$ cat src/rtl/cpu_vector_checker_vec_store.sv
// Vector register file: DEPTH entries of {stimulus, expected, mask}.
// Synchronous write, asynchronous read. Contents survive reset on purpose
// so a run can be repeated without reloading.
module cpu_vector_checker_vec_store #(
  parameter int DATA_W = 16,
  parameter int DEPTH  = 16,
  parameter int IDX_W  = 4
) (
  input  logic              CLK,
  input  logic              we,
  input  logic [IDX_W-1:0]  wr_idx,
  input  logic [DATA_W-1:0] wr_stim,
  input  logic [DATA_W-1:0] wr_exp,
  input  logic [DATA_W-1:0] wr_mask,
  input  logic [IDX_W-1:0]  rd_idx,
  output logic [DATA_W-1:0] rd_stim,
  output logic [DATA_W-1:0] rd_exp,
  output logic [DATA_W-1:0] rd_mask
);

  logic [3*DATA_W-1:0] mem [DEPTH];
  logic [3*DATA_W-1:0] rd_word;

  // Write one slot; out-of-range indices (non power-of-two DEPTH) are dropped.
  always_ff @(posedge CLK) begin
    if (we && (32'(wr_idx) < DEPTH)) begin
      mem[wr_idx] <= {wr_stim, wr_exp, wr_mask};
    end
  end

  // Combinational read; out-of-range indices read as zero.
  always_comb begin
    rd_word = '0;
    if (32'(rd_idx) < DEPTH) begin
      rd_word = mem[rd_idx];
    end
  end

  assign rd_stim = rd_word[3*DATA_W-1:2*DATA_W];
  assign rd_exp  = rd_word[2*DATA_W-1:DATA_W];
  assign rd_mask = rd_word[DATA_W-1:0];

endmodule

$ cat config.mk
export PLATFORM = ihp-sg13g2
export DESIGN_NAME = cpu_vector_checker_vec_store
export DESIGN_NICKNAME = d
export VERILOG_FILES = /design/src/rtl/cpu_vector_checker_vec_store.sv
export SDC_FILE = /design/constraint.sdc
export NUM_CORES = 1
export LEC_CHECK = 0
export ABC_AREA = 0
export ABC_CLOCK_PERIOD_IN_PS = 1390
export BUFFER_PORTS_ARGS = -buffer_cell sg13g2_buf_2
export CAP_MARGIN = 15
export CORE_UTILIZATION = 48
export CTS_CLUSTER_DIAMETER = 30
export DETAILED_ROUTE_END_ITERATION = 7
export PLACE_DENSITY = 0.64
export SYNTH_ARGS = -nofsm -noshare
export SYNTH_HDL_FRONTEND = slang
export SYNTH_SLANG_ARGS = --single-unit
$ cat constraint.sdc
create_clock -name CLK -period 1.39 [get_ports CLK]
set_clock_uncertainty 0.05 [all_clocks]
set_input_delay 0 -clock CLK [delete_from_list [all_inputs] [get_ports CLK]]
set_output_delay 0 -clock CLK [all_outputs]
set_load 0.01 [all_outputs]
# == Yosys cells after proc, flatten, opt, wreduce, memory -nomap -nowiden ==
# Memory sizes are Yosys's and may differ from the RTL's.
# Index checks and enable logic that the tools add are counted.
# totals
regBits,0
ram_bits,768
in_bits,58
output_inout_bits,48
elab_cells,3
n_memories,1
# classes
n_mux,2
# memory_table
name,words,width,rd,rd_ports_with_merged_regs,write_ports,line,text
mem,16,48,1,0,1,21,logic [3*DATA_W-1:0] mem [DEPTH];
# op_table
operator,count
$mux W1,2

# == Depth between registers and ports, before layout ==
# Gate-level depths: netlist of run 1.
# depth
depth_word,2
depth_mapped,8
depth_no_buf,3

# == Worst setup path after synthesis of run 1 ==
# OpenSTA, ideal clock, no wires.
# synth_path
kind,input to register
from,input port wr_idx[0]
to,memory mem[2][27] (netlist bit)
arrival_time_ns,0.733
required_time_ns,1.218
slack_ns,0.484
path_stages,8
path_cell_list,buf_16 nand3b_1 buf_4 nor3_2 buf_8 buf_16 buf_16 mux2_1
# synth_rtl
element,line,text
from (decl),11,"input logic [IDX_W-1:0] wr_idx,"
to (decl),21,
# No word-level cell before the write port.

# == Final worst setup path of run 1 ==
# layout_path
from,input port wr_idx[1]
to,memory mem[12][16] (netlist bit)
# No word-level cell before the write port.

==> results.toml, run 1 <==
[outcome]
status = "complete, but fails checks"
violations = "max-fanout violations"

[clocking]
clkLatencyLatePin_ns = 0.40
cts.sinks = 768
clk_path_buf_depth = 4
h-tree-depth = 6
cts_made_buffers = 307
cts_tree = "done"
clockRootBuffer = "buf_16"
clkSlewWorstSetupHoldPaths_ns = 0.02

[sta]
drv_fanout = 1
fmaxAchievable_mhz = 746.9
rsz0062_at_grt = "yes"
finalWorstSetupSlack_ns = 0.05120
finalSetupViolCount = 0
min_period_ns = 1.339
slew_headroom_pct = 86.75
drv_slew = 0
period_share_pct = 96.32
hold_viol_final = 0
worst_slew_pin_slew_ns = 0.3323

[floorplanning]
fp.dieH_um = 404.2
n_tap_cell = 0
ios = 106
die_w_um = 404.2
coreArea_um2 = 135200
initial_core_util_pct = 48.41
die-area_um2 = 163400
floorplan.rows = 97

[synth]
synth_cell_type_count = 22
yosysTopAreaCellShare_pct = 57.50
syn_avg_cell_area_um2 = 30.21
ys_seq_area_share_pct = 57.50
synth_area_leaders = "dfrbpq_1 57%, mux2_1 21%, mux4_1 11%"
ys_ff_latch = 768
synth_commonest_cells = "768 x dfrbpq_1, 768 x mux2_1, 192 x mux4_1"
synthCells = 2166
synthFlopType = "dfrbpq_1"
synth_warnings = 1
synthesis.area_um2 = 65440
synth_top_cell_by_area = "dfrbpq_1"

[worst_setup_path]
critPathMaxStageDelay_ns = 0.44
cp_max_fo = 7
worstReg2RegEnd = "mem[14][23]"
worst_ep_required_time_ns = 1.63
critPathCaptureType = "flip-flop"
start_kind = "input port"
arrival_ns = 1.58
startpoint = "wr_idx[1]"
critical_path_buf_inv_count = 4
crit_top_cell = "dlygate4sd3_1"
worstSetupEndpoint = "mem[12][16]"
crit_cells = 7
crit_type = "input port to flip-flop"
cpMaxStageDelayCell = "dlygate4sd3_1"
critPathTopFamily = "buffers and inverters"
r2r_start = "mem[14][23]"
reg2reg_slack_ns = 0.55
r2r_cells = 2
path_cells = "dlygate4sd3_1 > buf_2 > nand2b_2 > nor3_2 > buf_8 > dlygate4sd3_1 > mux2_1"

[placed_design]
port-buffer-count = 105
place_ws_ns = 0.08198
gp_congestion = 0.4708
dp_hpwl_um = 87610

[drt]
route.vias.total = 20960
wl_per_cell_um = 34.13
drt_iter0_drc = 701
final_antenna_net_count = 0
drc = 0
viasPerCell = 5.729
drt_first_pass_iters = 4
wl_um = 124900

[cells_and_area]
drive_gt1_share_pct = 20.09
area_growth_pct = 35.45
fin_nets = 3558
reg_top3 = "mem (768)"
num-fill-cells = 5662
largest_reg_flops = 768
regMostFlops = "mem"
antennaDiodeCount = 0

[global_route]
grt_pass1_wl_um = 187400
track_usage_pct = 9.850
antenna_found_initial = 1
grt_pass1_vias = 23700
grt_overflow = 0
grt_max_degree = 17

[hold_path]
hold_path_class = "input port to flip-flop"

[power_and_ir_drop]
ir_drop_v = 0.01610
leakagePower_nw = 3846
finalPower_mw = 93.39
powerDensity_nw_per_um2 = 1054

[run]
cap_viol_max_count = 0
-- how the worst min path moves through the flow --
stage | from | to | depth (start not counted)
3_5_place_dp | wr_stim[7] | mem[2][39] | 2
5_1_grt | wr_exp[2] | mem[15][18] | 3
2_1_floorplan | wr_exp[11] | mem[11][27] | 2
4_1_cts | wr_exp[2] | mem[15][18] | 3
3_3_place_gp | wr_stim[7] | mem[2][39] | 2
6_report | wr_stim[7] | mem[2][39] | 3
-- cell usage in the layout (no fill, tap or decap), drive strengths merged --
master and instances:
tiehi 768, nand2b 3, nor4 1, mux4 192
nand3b 2, buf 833, dfrbpq 768, nor2b 2
and2 1, nand2 49, a22oi 96, nand3 1
nor3 6, mux2 768, dlygate4sd3 55, nor2 10
inv 104
-- kinds of logic after synthesis --
family | Yosys count | share of synthesized area (%)
AOI/OAI and AO/OA | 96 | 1.592
buffers and inverters | 266 | 7.417
DFF | 768 | 57.50
muxes | 960 | 32.47
other | 1 | 0.01109
and+or+nand+nor | 75 | 1.009
-- stage by stage --
step / instance area (um2) / TNS, ns / utilization (%) / hold slack, ns / instances
after global placement: 71110 / 0 / 52.61 / 0.1464 / 3135
after global routing: 88640 / -0.003303 / 65.58 / 0.03853 / 3659
after CTS: 88610 / 0 / 65.56 / 0.03584 / 3658
after detailed placement: 71110 / 0 / 52.61 / 0.1490 / 3135
after floorplan: 71010 / 0 / - / 0.1981 / 2933
final: 88640 / 0 / 65.58 / 0.1046 / 3659
-- power breakdown --
| group | switching (mW) | internal, mW | total (mW) |
|---|---|---|---|
| registers | 1.81 | 36.5 | 38.3 |
| clock network | 11.7 | 36.8 | 48.5 |
| logic | 2.34 | 4.27 | 6.62 |
| total | 15.8 | 77.6 | 93.4 |
-- timing repair --
action | CTS | global route
endpoints found under the hold margin | 622 | 0
setup buffers | 0 | 1
setup endpoints to repair | 0 | 6
resized for setup | 0 | 4
hold buffers | 55 | 0
-- metal layers --
layer   global-route usage [%]  wire length [um]  up-vias
Metal1                       -                 -    10960
Metal2                   24.01             68570     9877
Metal3                   16.08             55640      125
Metal4                 0.02554               644        2
Metal5                       0                14        -
-- worst min-delay path, stage by stage --
cell and delay, ns:
dlygate4sd3_1 0.34, buf_2 0.07, mux2_1 0.08
-- cell type report --
| class | instances | area, um2 | area share [%] |
|---|---|---|---|
| Tie cell | 768 | 5574 | 6.289 |
| Multi-Input combinational cell | 1131 | 22970 | 25.92 |
| Timing Repair Buffer | 524 | 5861 | 6.612 |
| Sequential cell | 768 | 37620 | 42.45 |
| Clock inverter | 104 | 680.4 | 0.7676 |
| Clock buffer | 364 | 15920 | 17.96 |
No activity file was read; power rests on OpenSTA's default activity.
==> run 2, diff against run 1 <==
--- a/config.mk
+++ b/config.mk
@@ -12,6 +12,7 @@
 export CORE_UTILIZATION = 48
 export CTS_CLUSTER_DIAMETER = 30
 export DETAILED_ROUTE_END_ITERATION = 7
+export MAX_ROUTING_LAYER = Metal4
 export PLACE_DENSITY = 0.64
 export SYNTH_ARGS = -nofsm -noshare
 export SYNTH_HDL_FRONTEND = slang
==> results.toml, run 2 (same netlist as run 1, synthesis figures left out) <==
[sta]
fmaxAchievable_mhz = 737.7
drv_slew = 0
min_period_ns = 1.355
drv_fanout = 1
slew_headroom_pct = 86.57
hold_viol_final = 0
rsz0062_at_grt = "yes"
period_share_pct = 97.52
worst_slew_pin_slew_ns = 0.3367
finalSetupViolCount = 0

[hold_path]
holdPathEnd = "mem[2][39]"
holdPathStages = 3
hold_path_class = "input port to flip-flop"
timing.hold.worst.start = "wr_stim[7]"

[outcome]
violations = "max-fanout violations"
status = "complete, but fails checks"

[placed_design]
dp_hpwl_um = 87610
gp_congestion = 0.5795
port-buffer-count = 105

[worst_setup_path]
r2r_start = "mem[14][23]"
worstReg2RegEnd = "mem[14][23]"
critPathCaptureType = "flip-flop"
start_kind = "input port"
reg2reg_slack_ns = 0.56
worst_ep_required_time_ns = 1.63
arrival_ns = 1.60
r2r_cells = 2
cp_max_fo = 7
crit_type = "input port to flip-flop"

[drt]
drt_first_pass_iters = 4
wl_um = 124700
wl_metal4_um = 847
final_antenna_net_count = 0
drt_iter0_drc = 708
viasPerCell = 5.717
drc = 0
wl_metal2_um = 68220
wl_per_cell_um = 34.09
route.vias.total = 20920
dr.max_layer_used = "Metal4"
wl_metal3_um = 55680

[cells_and_area]
fin_nets = 3558
antennaDiodeCount = 0
layout_common_cells = "768 x mux2_1, 768 x dfrbpq_1, 768 x tiehi"
largest_reg_flops = 768
regMostFlops = "mem"
seqCellArea_um2 = 37620
num-fill-cells = 5662
drive_gt1_share_pct = 20.09
area_growth_pct = 35.45
multi_input_area_um2 = 22970
fin_util_pct = 65.58
reg_top3 = "mem (768)"

[power_and_ir_drop]
ir_drop_v = 0.01604
p_sw_share_pct = 16.94
powerDensity_nw_per_um2 = 1054
seq_power_share_pct = 41.0
clock_power_share_pct = 51.9
leakagePower_nw = 3846
switchingPower_mw = 15.82
p_int_mw = 77.57
comb_power_share_pct = 7.1
finalPower_mw = 93.39

[floorplanning]
floorplan.rows = 97
fp.dieH_um = 404.2
die_w_um = 404.2
die-area_um2 = 163400
n_tap_cell = 0
initial_core_util_pct = 48.41
coreArea_um2 = 135200
ios = 106

[clocking]
clkLatencyLatePin_ns = 0.40
cts.sinks = 768
clkSlewWorstSetupHoldPaths_ns = 0.02
cts_made_buffers = 307
clk_path_buf_depth = 4
clockRootBuffer = "buf_16"
cts_tree = "done"
h-tree-depth = 6

[global_route]
grt_pass1_vias = 23860
antenna_found_initial = 0
grt_overflow = 0
track_usage_pct = 13.58
grt_pass1_wl_um = 187900
grt_max_degree = 17

[run]
cap_viol_max_count = 0
## run 2: cell counts in the layout (fill, tap and decap cells not counted)
Identical to the previous run, type by type.
## run 2: routing by layer
metal	GRT usage [%]	vias up
Metal1	-	10950
Metal2	24.02	9838
Metal3	16.07	128
Metal4	0.02554	0
Metal5	-	-
## run 2: power groups by stage
stage | registers (mW) | logic [mW] | clock network, mW
2_1_floorplan | 37.7 | 5.21 | 0
3_3_place_gp | 38.2 | 6.27 | 0
3_5_place_dp | 38.4 | 6.42 | 0
4_1_cts | 38.3 | 6.64 | 48.6
5_1_grt | 38.6 | 7.20 | 49.8
6_report | 38.3 | 6.61 | 48.5
## run 2: cell type report
type	instances	area share [%]
clock buffers	364	17.96
clock inverters	104	0.7676
repair buffers	524	6.612
flip-flops and latches	768	42.45
multi-input cells	1131	25.92
tie cells	768	6.289
## run 2: critical path: stages
cell	delay, ns
dlygate4sd3_1	0.39
buf_2	0.11
nand2b_2	0.16
nor3_2	0.16
buf_8	0.14
dlygate4sd3_1	0.44
mux2_1	0.19
## run 2: repair_timing
action,in CTS,in global routing
endpoints found under the hold margin,622,0
setup buffers,0,1
setup endpoints to repair,0,6
gates resized for setup,0,4
hold buffers,55,0
## run 2: per-stage QoR
stage                     cell area [um2]   TNS (ns)  hold WS (ns)  worst slack [ns]  instances
after floorplan                     71010          0        0.1981            0.4843       2933
after global placement              71110          0        0.1464            0.1109       3135
after detailed placement            71110          0        0.1490           0.08198       3135
after CTS                           88610          0       0.03584           0.02078       3658
after global routing                88640  -0.007682       0.04428         -0.007682       3659
final                               88640          0        0.1030           0.03452       3659
## run 2: worst max-delay path by stage
| stage | startpoint | endpoint | slack (ns) | cells after the start |
|---|---|---|---|---|
| after floorplan | wr_idx[0] | mem[2][27] | 0.48 | 8 |
| after global placement | wr_idx[0] | mem[13][41] | 0.11 | 6 |
| after detailed placement | wr_idx[0] | mem[10][47] | 0.08 | 6 |
| after CTS | mem[9][0] | rd_mask[0] | 0.02 | 4 |
| after global routing | mem[9][0] | rd_mask[0] | -0.008 | 4 |
| final | wr_idx[1] | mem[12][16] | 0.03 | 7 |
==> run 3, diff against run 2 <==
--- a/config.mk
+++ b/config.mk
@@ -13,7 +13,7 @@
 export CTS_CLUSTER_DIAMETER = 30
 export DETAILED_ROUTE_END_ITERATION = 7
 export MAX_ROUTING_LAYER = Metal4
-export PLACE_DENSITY = 0.64
+export PLACE_DENSITY = 0.65
 export SYNTH_ARGS = -nofsm -noshare
 export SYNTH_HDL_FRONTEND = slang
 export SYNTH_SLANG_ARGS = --single-unit
==> results.toml, run 3 (same netlist as run 1, synthesis figures left out) <==
[worst_setup_path]
worstSetupEndpoint = "mem[2][18]"
cp_max_fo = 7
r2r_start = "mem[1][38]"
reg2reg_slack_ns = 0.57
arrival_ns = 1.63
worst_ep_required_time_ns = 1.62
critPathCaptureType = "flip-flop"
worstReg2RegEnd = "mem[1][38]"
startpoint = "wr_idx[3]"
start_kind = "input port"
r2r_cells = 2
crit_type = "input port to flip-flop"

[power_and_ir_drop]
ir_drop_v = 0.01424
leakagePower_nw = 3855
powerDensity_nw_per_um2 = 1050

[floorplanning]
die_w_um = 404.2
floorplan.rows = 97
fp.dieH_um = 404.2
die-area_um2 = 163400
n_tap_cell = 0
coreArea_um2 = 135200
initial_core_util_pct = 48.41
ios = 106

[sta]
finalWorstSetupSlack_ns = -0.002347
drv_fanout = 1
worst_slew_pin_slew_ns = 0.3532
finalSetupViolCount = 2
hold_ws_ns = 0.04734
fmaxAchievable_mhz = 718.2
hold_viol_final = 0
drv_slew = 0
min_period_ns = 1.392
rsz0062_at_grt = "no"
slew_headroom_pct = 85.91
period_share_pct = 100.2

[global_route]
track_usage_pct = 13.53
grt_max_degree = 17
grt_overflow = 0
grt_pass1_vias = 23710
grt_pass1_wl_um = 187800
antenna_found_initial = 0

[placed_design]
dp_hpwl_um = 87640
post_dp_cell_area_um2 = 71050
gp_congestion = 0.5863
dp_cells = 3132
port-buffer-count = 105
place_ws_ns = 0.06472

[cells_and_area]
area_growth_pct = 35.03
instances_no_fill = 3654
finalInstanceArea_um2 = 88360
antennaDiodeCount = 0
largest_reg_flops = 768
fin_nets = 3552
num-fill-cells = 5674
layout_common_cells = "768 x mux2_1, 768 x dfrbpq_1, 768 x tiehi"
drive_gt1_share_pct = 19.21
fin_util_pct = 65.37
reg_top3 = "mem (768)"
regMostFlops = "mem"

[drt]
final_antenna_net_count = 0
route.vias.total = 21050
viasPerCell = 5.761
wl_per_cell_um = 34.05
wl_um = 124400
wl_metal3_um = 56310
drc = 0
wl_metal4_um = 1012
wl_metal2_um = 67080
drt_iter0_drc = 770
drt_first_pass_iters = 4

[clocking]
clkLatencyLatePin_ns = 0.41
cts_tree = "done"
clkSlewWorstSetupHoldPaths_ns = 0.02
clk_path_buf_depth = 4
clockRootBuffer = "buf_16"
h-tree-depth = 6
cts.sinks = 768
cts_made_buffers = 306

[run]
cap_viol_max_count = 0

[outcome]
violations = "max-fanout violations, negative setup slack"
status = "complete, but fails checks"

[hold_path]
hold_path_class = "input port to flip-flop"
-- run 3: worst min-delay path by stage --
stage                     slack, ns        from  cells past startpoint           to
after floorplan                0.20  wr_exp[11]                      2  mem[11][27]
after global placement         0.15  wr_stim[7]                      2   mem[2][39]
after detailed placement       0.15  wr_stim[7]                      2   mem[2][39]
after CTS                     0.007   wr_idx[0]                      4    mem[0][6]
after global routing           0.04   wr_idx[0]                      4    mem[0][7]
final                          0.05   wr_idx[0]                      4    mem[0][1]
-- run 3: cell type report --
class / count / area, um2 / share of cell area, %
Sequential cell: 768 / 37620 / 42.58
Tie cell: 768 / 5574 / 6.308
Clock buffer: 355 / 15710 / 17.78
Clock inverter: 113 / 709.4 / 0.8029
Multi-Input combinational cell: 1131 / 22960 / 25.99
Timing Repair Buffer: 519 / 5781 / 6.542
-- run 3: power breakdown --
| part | internal, mW | switching [mW] |
|---|---|---|
| logic | 4.27 | 2.35 |
| registers | 36.5 | 1.82 |
| clock network | 36.4 | 11.5 |
-- run 3: metrics by stage --
stage | TNS, ns | total power [mW]
floorplan | 0 | 42.87
global placement | 0 | 44.52
detailed placement | 0 | 44.89
CTS | 0 | 93.03
global route | 0 | 95.13
finish | -0.003738 | 92.81
-- run 3: repair_timing --
action / 4_1_cts / 5_1_grt
endpoints found under the setup margin: 0 / 2
hold endpoints to repair: 596 / 0
gates resized for setup: 0 / 2
hold buffers: 54 / 0
setup buffers: 0 / 0
-- run 3: per-layer routing --
metal   share of wire [%]  GRT usage (%)  up-vias
Metal1                  -              -    10960
Metal2                 54          23.59     9920
Metal3                 45          16.25      173
Metal4               0.81        0.05363        0
Metal5                  0              -        -
-- run 3: critical path, stage by stage --
cell	delay, ns
dlygate4sd3_1	0.42
buf_2	0.16
nor3_2	0.12
dlygate4sd3_1	0.45
buf_4	0.13
buf_2	0.15
mux2_1	0.19
